File: src/rtl/coax_tx_arbiter_if.sv
// rtl/coax_tx_arbiter_if.sv - requester, transmitter and status signals of the coax tx arbiter
interface coax_tx_arbiter_if #(
    parameter int DATA_WIDTH = 10
);
    logic                  req0_valid;
    logic [DATA_WIDTH-1:0] req0_data;
    logic                  req0_ready;
    logic                  req1_valid;
    logic [DATA_WIDTH-1:0] req1_data;
    logic                  req1_ready;
    logic                  tx_start;
    logic [DATA_WIDTH-1:0] tx_data;
    logic                  tx_active;
    logic                  grant_id;
    logic                  busy;
    logic                  done;
    logic                  timeout;

    // arbiter side
    modport slave (
        input  req0_valid, req0_data, req1_valid, req1_data, tx_active,
        output req0_ready, req1_ready, tx_start, tx_data, grant_id, busy, done, timeout
    );

    // requester / transmitter side
    modport master (
        output req0_valid, req0_data, req1_valid, req1_data, tx_active,
        input  req0_ready, req1_ready, tx_start, tx_data, grant_id, busy, done, timeout
    );
endinterface

File: src/rtl/coax_tx_arbiter.sv
// rtl/coax_tx_arbiter.sv - round-robin sharing of one coax transmitter between two word requesters
module coax_tx_arbiter #(
    parameter int DATA_WIDTH    = 10,
    parameter int GAP_CLOCKS    = 64,
    parameter int START_TIMEOUT = 32
) (
    input  logic                i_clk,
    input  logic                i_reset_n,
    input  logic                i_enable,
    coax_tx_arbiter_if.slave    bus
);
    localparam int CNT_MAX = (GAP_CLOCKS > START_TIMEOUT) ? GAP_CLOCKS : START_TIMEOUT;
    localparam int CNT_W   = $clog2(CNT_MAX) + 1;
    localparam logic [CNT_W-1:0] TO_LAST  = CNT_W'(START_TIMEOUT - 1);
    localparam logic [CNT_W-1:0] GAP_LAST = CNT_W'((GAP_CLOCKS > 0) ? GAP_CLOCKS - 1 : 0);

    typedef enum logic [2:0] {
        S_IDLE,
        S_START,
        S_WAIT_ACTIVE,
        S_WAIT_DONE,
        S_GAP
    } state_t;

    state_t                r_state;
    state_t                w_state_nxt;
    logic [CNT_W-1:0]      r_cnt;
    logic [DATA_WIDTH-1:0] r_tx_data;
    logic                  r_grant_id;
    logic                  r_last_grant;
    logic                  r_done;
    logic                  r_timeout;

    logic                  w_sel;
    logic                  w_ready0;
    logic                  w_ready1;
    logic                  w_accept;
    logic                  w_after_tx;

    // Fairness only matters on a tie; a lone requester is always the pick.
    assign w_sel      = (bus.req0_valid && bus.req1_valid) ? ~r_last_grant : bus.req1_valid;
    assign w_ready0   = (r_state == S_IDLE) && i_enable && !w_sel && bus.req0_valid;
    assign w_ready1   = (r_state == S_IDLE) && i_enable &&  w_sel && bus.req1_valid;
    assign w_accept   = w_ready0 || w_ready1;
    // With no turnaround gap the line is immediately free again.
    assign w_after_tx = (GAP_CLOCKS == 0) ? 1'b1 : 1'b0;

    // State register
    always_ff @(posedge i_clk) begin
        if (!i_reset_n) begin
            r_state <= S_IDLE;
        end else begin
            r_state <= w_state_nxt;
        end
    end

    // Next-state decode
    always_comb begin
        w_state_nxt = r_state;
        case (r_state)
            S_IDLE: begin
                if (w_accept) w_state_nxt = S_START;
            end
            S_START: begin
                w_state_nxt = S_WAIT_ACTIVE;
            end
            S_WAIT_ACTIVE: begin
                // A late rise on the limit cycle still counts as a start.
                if (bus.tx_active)        w_state_nxt = S_WAIT_DONE;
                else if (r_cnt == TO_LAST) w_state_nxt = w_after_tx ? S_IDLE : S_GAP;
            end
            S_WAIT_DONE: begin
                if (!bus.tx_active) w_state_nxt = w_after_tx ? S_IDLE : S_GAP;
            end
            S_GAP: begin
                if (r_cnt == GAP_LAST) w_state_nxt = S_IDLE;
            end
            default: w_state_nxt = S_IDLE;
        endcase
    end

    // Word latch, grant history, shared counter and status pulses
    always_ff @(posedge i_clk) begin
        if (!i_reset_n) begin
            r_cnt        <= '0;
            r_tx_data    <= '0;
            r_grant_id   <= 1'b0;
            r_last_grant <= 1'b1;
            r_done       <= 1'b0;
            r_timeout    <= 1'b0;
        end else begin
            r_done    <= 1'b0;
            r_timeout <= 1'b0;
            case (r_state)
                S_IDLE: begin
                    if (w_accept) begin
                        r_tx_data    <= w_sel ? bus.req1_data : bus.req0_data;
                        r_grant_id   <= w_sel;
                        r_last_grant <= w_sel;
                    end
                end
                S_START: begin
                    r_cnt <= '0;
                end
                S_WAIT_ACTIVE: begin
                    if (!bus.tx_active) begin
                        if (r_cnt == TO_LAST) begin
                            r_timeout <= 1'b1;
                            r_cnt     <= '0;
                        end else if (r_cnt != '1) begin
                            r_cnt <= r_cnt + CNT_W'(1);
                        end
                    end
                end
                S_WAIT_DONE: begin
                    if (!bus.tx_active) begin
                        r_done <= 1'b1;
                        r_cnt  <= '0;
                    end
                end
                S_GAP: begin
                    if (r_cnt != GAP_LAST && r_cnt != '1) r_cnt <= r_cnt + CNT_W'(1);
                end
                default: r_cnt <= '0;
            endcase
        end
    end

    // Output decode
    always_comb begin
        bus.req0_ready = w_ready0;
        bus.req1_ready = w_ready1;
        bus.tx_start   = (r_state == S_START);
        bus.tx_data    = r_tx_data;
        bus.grant_id   = r_grant_id;
        bus.busy       = (r_state != S_IDLE);
        bus.done       = r_done;
        bus.timeout    = r_timeout;
    end
endmodule

File: src/flat_wrapper.sv
// flat-port wrapper written by rule: the top's interface ports become plain ports
module coax_tx_arbiter_flat 
#(
    parameter int DATA_WIDTH    = 10,
    parameter int GAP_CLOCKS    = 64,
    parameter int START_TIMEOUT = 32
)
  (i_clk, i_reset_n, i_enable, bus_req0_valid, bus_req0_data, bus_req1_valid, bus_req1_data, bus_tx_active, bus_req0_ready, bus_req1_ready, bus_tx_start, bus_tx_data, bus_grant_id, bus_busy, bus_done, bus_timeout);
  coax_tx_arbiter_if #(.DATA_WIDTH(DATA_WIDTH)) bus_i ();
  input  logic i_clk;
  input  logic i_reset_n;
  input  logic i_enable;
  input wire logic [$bits(bus_i.req0_valid)-1:0] bus_req0_valid;
  input wire logic [$bits(bus_i.req0_data)-1:0] bus_req0_data;
  input wire logic [$bits(bus_i.req1_valid)-1:0] bus_req1_valid;
  input wire logic [$bits(bus_i.req1_data)-1:0] bus_req1_data;
  input wire logic [$bits(bus_i.tx_active)-1:0] bus_tx_active;
  output wire logic [$bits(bus_i.req0_ready)-1:0] bus_req0_ready;
  output wire logic [$bits(bus_i.req1_ready)-1:0] bus_req1_ready;
  output wire logic [$bits(bus_i.tx_start)-1:0] bus_tx_start;
  output wire logic [$bits(bus_i.tx_data)-1:0] bus_tx_data;
  output wire logic [$bits(bus_i.grant_id)-1:0] bus_grant_id;
  output wire logic [$bits(bus_i.busy)-1:0] bus_busy;
  output wire logic [$bits(bus_i.done)-1:0] bus_done;
  output wire logic [$bits(bus_i.timeout)-1:0] bus_timeout;
  assign bus_i.req0_valid = bus_req0_valid;
  assign bus_i.req0_data = bus_req0_data;
  assign bus_i.req1_valid = bus_req1_valid;
  assign bus_i.req1_data = bus_req1_data;
  assign bus_i.tx_active = bus_tx_active;
  assign bus_req0_ready = bus_i.req0_ready;
  assign bus_req1_ready = bus_i.req1_ready;
  assign bus_tx_start = bus_i.tx_start;
  assign bus_tx_data = bus_i.tx_data;
  assign bus_grant_id = bus_i.grant_id;
  assign bus_busy = bus_i.busy;
  assign bus_done = bus_i.done;
  assign bus_timeout = bus_i.timeout;
  coax_tx_arbiter #(.DATA_WIDTH(DATA_WIDTH), .GAP_CLOCKS(GAP_CLOCKS), .START_TIMEOUT(START_TIMEOUT)) u_core (.i_clk(i_clk), .i_reset_n(i_reset_n), .i_enable(i_enable), .bus(bus_i));
endmodule
File: config.mk
export PLATFORM = ihp-sg13g2
export DESIGN_NAME = coax_tx_arbiter_flat
export DESIGN_NICKNAME = d
export VERILOG_FILES = /design/src/rtl/coax_tx_arbiter_if.sv /design/src/rtl/coax_tx_arbiter.sv /design/src/flat_wrapper.sv
export SDC_FILE = /design/constraint.sdc
export NUM_CORES = 1
export LEC_CHECK = 0
export BUFFER_PORTS_ARGS = -buffer_cell sg13g2_buf_2
export CAP_MARGIN = 5
export CORE_UTILIZATION = 57
export CTS_CLUSTER_SIZE = 8
export DETAILED_ROUTE_END_ITERATION = 10
export GPL_TIMING_DRIVEN = 1
export PLACE_DENSITY = 0.86
export SLEW_MARGIN = 40
export SYNTH_ARGS = -nofsm -noshare
export SYNTH_HDL_FRONTEND = slang
export SYNTH_SLANG_ARGS = --single-unit
File: constraint.sdc
create_clock -name i_clk -period 2.82 [get_ports i_clk]
set_clock_uncertainty 0.15 [all_clocks]
set_input_delay 0.141 -clock i_clk [delete_from_list [all_inputs] [get_ports i_clk]]
set_output_delay 0.141 -clock i_clk [all_outputs]
set_load 0.05 [all_outputs]
==> flow_summary.toml, run 1 <==
[run_status]
status = "completed"

[timing]
hold_viol = 0
tightestPinTransition_ps = 285
worst_hold_slack_ps = 51.9
drv_fanout = 0
fin_crit_ps = 1390
tns_ps = 0
drv_slew = 0
clock.fmax_mhz = 719
rsz0062_at_grt = "false"
maxSlewHeadroom_pct = 88.6
setup_viol = 0
period_share_pct = 49.3

[power]
ir_drop_mv = 4.56
leakagePower_nw = 84.1
power_per_cell_area_mw_per_mm2 = 350

[routing]
drt-total-wl_mm = 5.19
avgRoutedWirePerCell_um = 22.0
vias_per_cell = 5.58
drt_iter0_drc = 97
first_pass_iters = 4
drtAntennaViolNets = 0
drc = 0
vias = 1316

[clock_network]
htreeDepth = 2
clock_sinks = 24
clk_path_buf_depth = 2
clockRootBuffer = "buf_2"
ctsResizeCount = 0
insertion_delay_ps = 200
clkTransAtPathRegs_ps = 60
cts_buffers = 5
postCtsSetupBuffers = 0
postCtsHoldBufs = 1
cts_tree = "built"

[critical_path]
start_kind = "flip-flop"
r2r-start = "u_core.r_state[0]$_SDFFE_PN0P_"
worst-r2r-setup-slack_ps = 1430
end_kind = "flip-flop"
reg2reg_depth = 6
endpoint = "u_core.r_cnt[0]$_SDFFE_PN0P_"
worstSetupStartpoint = "u_core.r_state[0]$_SDFFE_PN0P_"
arrival_ps = 1320
crit_required_ps = 2740
worstReg2RegEnd = "u_core.r_cnt[0]$_SDFFE_PN0P_"
path_class = "reg2reg"
critPathMaxFanout = 8

[floorplanning]
fp.coreArea_mm2 = 0.00432
initial_utilization_pct = 60.6
num_rows = 17
fp.dieArea_mm2 = 0.0106
n_tap_cell = 0
die_h_um = 103
io_pins = 43
die_w_um = 103

[final_layout]
drive_gt1_share_pct = 21.2
synthToLayoutAreaGrowth_pct = 20.7
fin_area_mm2 = 0.00316
fillers = 222
diodes = 0
finalNetCount = 264
utilization_pct = 73.2

[placement]
gp_congestion = 0.551
place.detailed.hpwl_mm = 4.31
port-buffer-count = 42
placed_area_mm2 = 0.00310

[global_routing]
overflow = 0
grt_first_pass_wirelength_mm = 8.37
track_usage_pct = 7.17
grt_max_degree = 9
grt_antenna_before_repair = 0
grt_pass1_vias = 1356

[yosys]
synth-seq-cells = 24
synth.distinct_cells = 29
synth_area_mm2 = 0.00262
syn_area_per_cell_um2 = 15.8
ys_warn_count = 1
ys_seq_area_share_pct = 44.9
synth_cells = 166

[min_path]
hp-class = "in2reg"
hold_start = "bus_tx_active"

[job]
max-cap-violations = 0
-- sequential cells by signal, indices dropped and copies added (netlist names) --
register	flops
u_core.bus.done	1
u_core.bus.grant_id	1
u_core.bus.timeout	1
u_core.bus.tx_data	10
u_core.r_cnt	7
u_core.r_last_grant	1
u_core.r_state	3
-- cell families after synthesis --
logic type,synth area share [%]
buffers and inverters,6.51
AND/OR/NAND/NOR,29.2
flip-flops,44.9
other,0.277
AO/OA/AOI/OAI,12.2
multiplexers,6.93
-- cells in the mapped netlist --
cell type	instances	area share (%)
buf_16	1	1.7
nor2b_1	15	5.2
and3_1	3	1.5
buf_2	4	1.4
o21ai_1	14	4.9
a221oi_1	3	1.7
dfrbpq_1	24	45
nor2_1	19	5.3
nand2b_1	4	1.4
nor3_1	13	4.5
buf_4	2	1.1
and2_1	6	2.1
or3_1	1	0.49
nand2_1	10	2.8
nor4_2	2	1.7
or4_1	1	0.55
or2_1	1	0.35
nor4_1	2	0.83
a21o_1	5	2.4
inv_1	7	1.5
nand3_1	3	1.0
and4_1	1	0.55
a21oi_1	7	2.4
a22oi_1	2	0.83
mux2_1	10	6.9
nand3b_1	1	0.49
buf_1	3	0.83
tiehi	1	0.28
nand2b_2	1	0.55
-- final cells by class --
class	instances	area [µm²]	share of cell area, %
Inverter	7	38.1	1.21
Clock buffer	5	45.4	1.44
Timing Repair Buffer	52	463	14.6
Sequential cell	24	1180	37.2
Tie cell	24	174	5.51
Multi-Input combinational cell	124	1260	40.0
-- power by group --
part,internal [W],switching [W],total [W]
registers,0.000541,0.0000307,0.000571
clock network,0.0000355,0.0000675,0.000103
logic,0.000154,0.000279,0.000433
total,0.000730,0.000377,0.00111
-- placed cells by master (no fill, tap or decap), types with 4 or more instances in the layout --
cell type and count:
nor2b_1 15, and2_1 6, nand2b_1 4, a21o_1 5, inv_1 7, o21ai_1 14, nor2_1 19, buf_2 47
nand2_1 10, dfrbpq_1 24, nor3_1 13, buf_1 9, mux2_1 10, tiehi 24, a21oi_1 7
-- worst min-delay path by stage --
| stage | slack [ps] | cells after the start | end |
|---|---|---|---|
| after global placement | 140 | 2 | u_core.bus.tx_data[5]$_SDFFE_PN0P_ |
| final | 50 | 3 | u_core.bus.done$_SDFF_PN0_ |
| after detailed placement | 150 | 2 | u_core.bus.tx_data[5]$_SDFFE_PN0P_ |
| after global routing | 50 | 3 | u_core.bus.done$_SDFF_PN0_ |
| after CTS | 40 | 3 | u_core.bus.done$_SDFF_PN0_ |
| after floorplan | 130 | 2 | u_core.bus.done$_SDFF_PN0_ |
-- critical path, cell delays in order (launching register included) --
cell,delay [ps]
dfrbpq_1,230
buf_1,150
nor2_1,210
a21oi_1,170
nor4_2,160
nor2_1,100
o21ai_1,100
-- metrics by stage --
stage | setup slack [ps] | cells | power, W
3_3_place_gp | 1510 | 230 | 0.000988
3_5_place_dp | 1470 | 230 | 0.00101
2_1_floorplan | 1620 | 189 | 0.000926
6_report | 1430 | 236 | 0.00111
5_1_grt | 1310 | 236 | 0.00116
4_1_cts | 1450 | 236 | 0.00111
-- layer usage --
metal	GRT usage (%)	routed length, µm
Metal3	9.58	2010
Metal2	20.3	2990
Metal5	0	0
Metal4	0.325	197
(Power assumes the default switching activity.)
==> inputs of run 2 (changes only) <==
- CORE_UTILIZATION: 57 -> 48
- PLACE_DENSITY: 0.86 -> 0.77
- clock period: 2.82 -> 1.2 ns (I/O delays scaled with it)
==> flow_summary.toml, run 2 (synthesis gave the netlist of run 1 again) <==
[routing]
first_pass_iters = 4
drt-total-wl_mm = 5.60
vias = 1425
maxUsedRoutingLayer = "Metal4"
wl_metal3_mm = 2.01
drc = 0
wl_metal2_mm = 3.44
vias_per_cell = 5.36
drtAntennaViolNets = 0
wl_metal4_um = 144
avgRoutedWirePerCell_um = 21.0
drt_iter0_drc = 56

[placement]
port-buffer-count = 42
dp.cells = 240
gp_congestion = 0.509
post-place-ws_ps = 2.90
place.detailed.hpwl_mm = 3.99

[job]
max-cap-violations = 0

[timing]
drv_fanout = 0
clock.fmax_mhz = 826
fin_crit_ps = 1210
setup_viol = 1
worst_hold_slack_ps = 11.0
rsz0062_at_grt = "true"
drv_slew = 0
hold_viol = 0
maxSlewHeadroom_pct = 91.0
period_share_pct = 101
setup_ws_ps = -11.1
tightestPinTransition_ps = 226

[final_layout]
diodes = 0
drive_gt1_share_pct = 32.0
finalNetCount = 294
largest_reg_flops = 10
final_cell_mix = "46 x buf_2, 24 x tiehi, 23 x buf_1"
stdcell_count = 266
fillers = 253
synthToLayoutAreaGrowth_pct = 39.8
final_common_cell = "buf_2"

[critical_path]
end_kind = "primary output"
critPathMaxFanout = 7
worstReg2RegEnd = "u_core.bus.tx_data[6]$_SDFFE_PN0P_"
start_kind = "flip-flop"
worst-r2r-setup-slack_ps = 20
arrival_ps = 1000
r2r-start = "u_core.r_state[1]$_SDFFE_PN0P_"
reg2reg_depth = 6
crit_required_ps = 990
path_class = "reg2out"

[global_routing]
overflow = 0
grt_max_degree = 9
grt_pass1_vias = 1377
track_usage_pct = 6.27
grt_first_pass_wirelength_mm = 8.42
grt_antenna_before_repair = 0

[clock_network]
clk_path_buf_depth = 2
htreeDepth = 2
clock_sinks = 24
clockRootBuffer = "buf_4"
cts_buffers = 5
insertion_delay_ps = 190
cts_tree = "built"
clkTransAtPathRegs_ps = 40

[floorplanning]
initial_utilization_pct = 49.6
n_tap_cell = 0
num_rows = 19
die_w_um = 109
io_pins = 43
fp.coreArea_mm2 = 0.00527
fp.dieArea_mm2 = 0.0118
die_h_um = 109

[run_status]
status = "finished with violations"
violations = "negative setup slack"

[min_path]
hp-class = "in2reg"
whs_endpoint = "u_core.bus.tx_data[9]$_SDFFE_PN0P_"
holdPathStages = 4
hold_start = "bus_req0_data[9]"

[power]
finalPower_w = 0.00292
ir_drop_mv = 3.96
leakagePower_nw = 126
power_per_cell_area_mw_per_mm2 = 798
## run 2: cell types whose count changed in the layout (fill, tap and decap cells not counted), sizes merged
cell         previous run  this run
buf                    56        77
dlygate4sd3             1        10
## run 2: worst max-delay path by stage
stage	endpoint	cells past startpoint	slack, ps	from
final	bus_req0_ready	5	-10	u_core.r_state[1]$_SDFFE_PN0P_
after global routing	bus_req0_ready	5	-80	u_core.r_state[1]$_SDFFE_PN0P_
after CTS	u_core.r_cnt[6]$_SDFFE_PN0P_	5	10	u_core.r_cnt[3]$_SDFFE_PN0P_
after detailed placement	u_core.r_cnt[1]$_SDFFE_PN0P_	6	3	u_core.r_state[1]$_SDFFE_PN0P_
after global placement	u_core.r_cnt[1]$_SDFFE_PN0P_	5	20	u_core.r_state[2]$_SDFFE_PN0P_
after floorplan	u_core.r_cnt[1]$_SDFFE_PN0P_	7	40	u_core.r_state[1]$_SDFFE_PN0P_
## run 2: timing repair
item / CTS / global route
setup buffers: 2 / 9
resized for setup: 10 / 29
hold buffers: 8 / 2
cloned: 0 / 0
setup endpoints to repair: 7 / 20
pin swaps: 4 / 12
hold endpoints to repair: 8 / 1
## run 2: metal layers
layer | global-route usage (%) | vias to the layer above
Metal1 | - | 768
Metal2 | 18.1 | 627
Metal3 | 8.32 | 30
Metal4 | 0 | 0
Metal5 | 0 | -
## run 2: layout make-up
| type | count | area [µm²] | area share (%) |
|---|---|---|---|
| inverters | 7 | 38.1 | 1.04 |
| flip-flops and latches | 24 | 1180 | 32.4 |
| repair buffers | 82 | 818 | 22.4 |
| multi-input cells | 124 | 1370 | 37.5 |
| clock buffers | 5 | 72.6 | 1.98 |
| tie cells | 24 | 174 | 4.76 |
## run 2: critical path: stages, from the launching register on
cell and delay, ps:
dfrbpq_2 220, nor4_2 200, buf_2 140, nand2_2 70, nor2_2 90, buf_8 100
## run 2: per-stage QoR
step	setup TNS [ps]	util (%)	area [µm²]
after floorplan	0	-	2790
after global placement	0	60.2	3170
after detailed placement	0	60.2	3170
after CTS	0	64.9	3420
after global routing	-688	69.4	3660
final	-11.1	69.4	3660
## run 2: power breakdown
group          switching, W  total (W)  internal [W]
combinational      0.000726    0.00124      0.000512
clock              0.000168   0.000322      0.000154
sequential        0.0000739    0.00136       0.00128
total              0.000968    0.00292       0.00195
==> inputs of run 3 (changes only) <==
- ABC_AREA: default -> 1
- CORE_UTILIZATION: 48 -> 47
==> flow_summary.toml, run 3 <==
[final_layout]
fillers = 177
diodes = 0
final-seq-area_mm2 = 0.00119
finalNetCount = 338
final_common_cell = "buf_2"
largest_reg_flops = 10
drive_gt1_share_pct = 30.3
utilization_pct = 81.8
synthToLayoutAreaGrowth_pct = 63.5
final_cell_mix = "46 x buf_2, 38 x buf_1, 30 x a21oi_1"
multiInputGateArea_mm2 = 0.00118

[placement]
gp_congestion = 0.544
place.detailed.hpwl_mm = 4.00
port-buffer-count = 42

[run_status]
violations = "negative setup slack"
status = "finished with violations"

[clock_network]
clk_path_buf_depth = 2
clockRootBuffer = "buf_4"
clock_sinks = 24
clkTransAtPathRegs_ps = 50
htreeDepth = 2
cts_tree = "built"
insertion_delay_ps = 190
cts_buffers = 5

[critical_path]
crit_path_top_delay_cell = "nor4_2"
critPathMaxFanout = 7
worst-r2r-setup-slack_ps = -70
crit_required_ps = 1110
path_delay_family = "simple AND/OR/NAND/NOR gates"
worstReg2RegEnd = "u_core.r_cnt[4]$_SDFFE_PN0P_"
arrival_ps = 1190
start_kind = "flip-flop"
end_kind = "flip-flop"
critPathMaxStageDelay_ps = 210
cp_num_buf_inv = 1
path_class = "reg2reg"
reg2reg_depth = 7
path_cells = "nand2_2, nor4_2, nand2_2, o21ai_1, buf_4, o21ai_1, nor2_1"
r2r-start = "u_core.r_cnt[1]$_SDFFE_PN0P_"

[global_routing]
grt_first_pass_wirelength_mm = 9.55
grt_antenna_before_repair = 0
track_usage_pct = 7.80
grt_pass1_vias = 1546
overflow = 0
grt_max_degree = 9

[timing]
hold_viol = 0
rsz0062_at_grt = "true"
setup_viol = 9
clock.fmax_mhz = 784
fin_crit_ps = 1270
maxSlewHeadroom_pct = 90.5
drv_slew = 0
tightestPinTransition_ps = 238
setup_ws_ps = -74.9
drv_fanout = 0
period_share_pct = 106

[routing]
drc = 0
vias = 1587
drtAntennaViolNets = 0
first_pass_iters = 4
drt_iter0_drc = 129
vias_per_cell = 5.12
drt-total-wl_mm = 6.61
avgRoutedWirePerCell_um = 21.3

[yosys]
ys.flop_type = "dfrbpq_1"
yosysMostFrequentCell = "a21oi_1"
ys_seq_area_share_pct = 48.3
syn_area_per_cell_um2 = 14.0
synth-seq-cells = 24
synth_common_cells = "31 x a21oi_1, 24 x dfrbpq_1, 23 x nand2_1"
ys_warn_count = 1
synth_area_mm2 = 0.00243
synth_cells = 174
yosys.area.top_type_share_pct = 48.3
synth.distinct_cells = 20
synthTopCellsByArea = "dfrbpq_1 48%, a21oi_1 12%, nand2_1 6.9%, nor2_1 5.7%, o21ai_1 5.6%"
synth_top_area_cell = "dfrbpq_1"

[power]
ir_drop_mv = 8.65
power_per_cell_area_mw_per_mm2 = 739
finalPower_w = 0.00294
leakagePower_nw = 93.3

[min_path]
hp-class = "in2reg"
hold_start = "bus_tx_active"
holdPathStages = 4
whs_endpoint = "u_core.r_state[1]$_SDFFE_PN0P_"

[floorplanning]
fp.coreArea_mm2 = 0.00487
fp.dieArea_mm2 = 0.0114
initial_utilization_pct = 50.0
num_rows = 18
die_h_um = 107
io_pins = 43
n_tap_cell = 0
die_w_um = 107

[job]
max-cap-violations = 0
run 3: worst max path at each step:
stage / start / cells past startpoint / slack, ps / end
floorplan: u_core.r_last_grant$_SDFFE_PN1P_ / 5 / -30 / bus_req0_ready
global placement: u_core.r_cnt[2]$_SDFFE_PN0P_ / 8 / 20 / u_core.r_state[1]$_SDFFE_PN0P_
detailed placement: u_core.r_state[0]$_SDFFE_PN0P_ / 8 / -100 / u_core.bus.tx_data[8]$_SDFFE_PN0P_
CTS: u_core.r_state[2]$_SDFFE_PN0P_ / 8 / -0.4 / u_core.r_cnt[1]$_SDFFE_PN0P_
global route: u_core.r_cnt[1]$_SDFFE_PN0P_ / 9 / -130 / u_core.r_cnt[5]$_SDFFE_PN0P_
finish: u_core.r_cnt[1]$_SDFFE_PN0P_ / 7 / -70 / u_core.r_cnt[4]$_SDFFE_PN0P_
run 3: repair_timing:
action,4_1_cts,5_1_grt
resized for setup,12,28
setup endpoints to repair,8,22
hold buffers,22,0
endpoints found under the hold margin,14,0
setup buffers,11,4
pin swaps,5,8
run 3: kinds of logic (layout without fill, tap and decap cells):
group                  count (synthesis)  after routing  share of synthesized area [%]
AO/OA/AOI/OAI                         47             47                           17.7
other                                  1             24                          0.298
XOR/XNOR                               2              2                           1.19
flip-flops                            24             24                           48.3
buffers and inverters                 24            137                           5.89
AND/OR/NAND/NOR                       76             76                           26.6
run 3: worst min-delay path, stage by stage:
cell	delay, ps
buf_2	70
a21oi_1	80
nand2_1	60
nor2b_1	70
run 3: layer usage:
metal   routed length [µm]  global-route usage [%]  up-vias
Metal2                3610                    20.3      697
Metal5                   0                       0        -
Metal4                 329                   0.214        0
Metal1                   -                       -      837
Metal3                2660                    11.8       53
run 3: layout make-up:
cell class	count	share of cell area, %
timing repair buffer	114	31.6
clock buffer	5	1.82
sequential	24	29.9
inverter	18	2.64
multi-input combinational	125	29.7
tie	24	4.38
run 3: per-stage QoR:
stage	hold WS, ps	instances	area, µm²	worst slack, ps	TNS [ps]
4_1_cts	31.5	306	3810	-0.443	-0.443
2_1_floorplan	-31.3	197	2620	-27.3	-53.4
3_3_place_gp	55.9	267	3240	17.8	0
5_1_grt	33.6	310	3980	-134	-1190
6_report	21.4	310	3980	-74.9	-416
3_5_place_dp	60.0	268	3250	-95.1	-358
run 3: power by group:
part / switching (W) / internal (W) / total, W
Clock: 0.000170 / 0.000154 / 0.000324
Combinational: 0.000724 / 0.000551 / 0.00128
Sequential: 0.0000562 / 0.00129 / 0.00134
Total: 0.000950 / 0.00199 / 0.00294
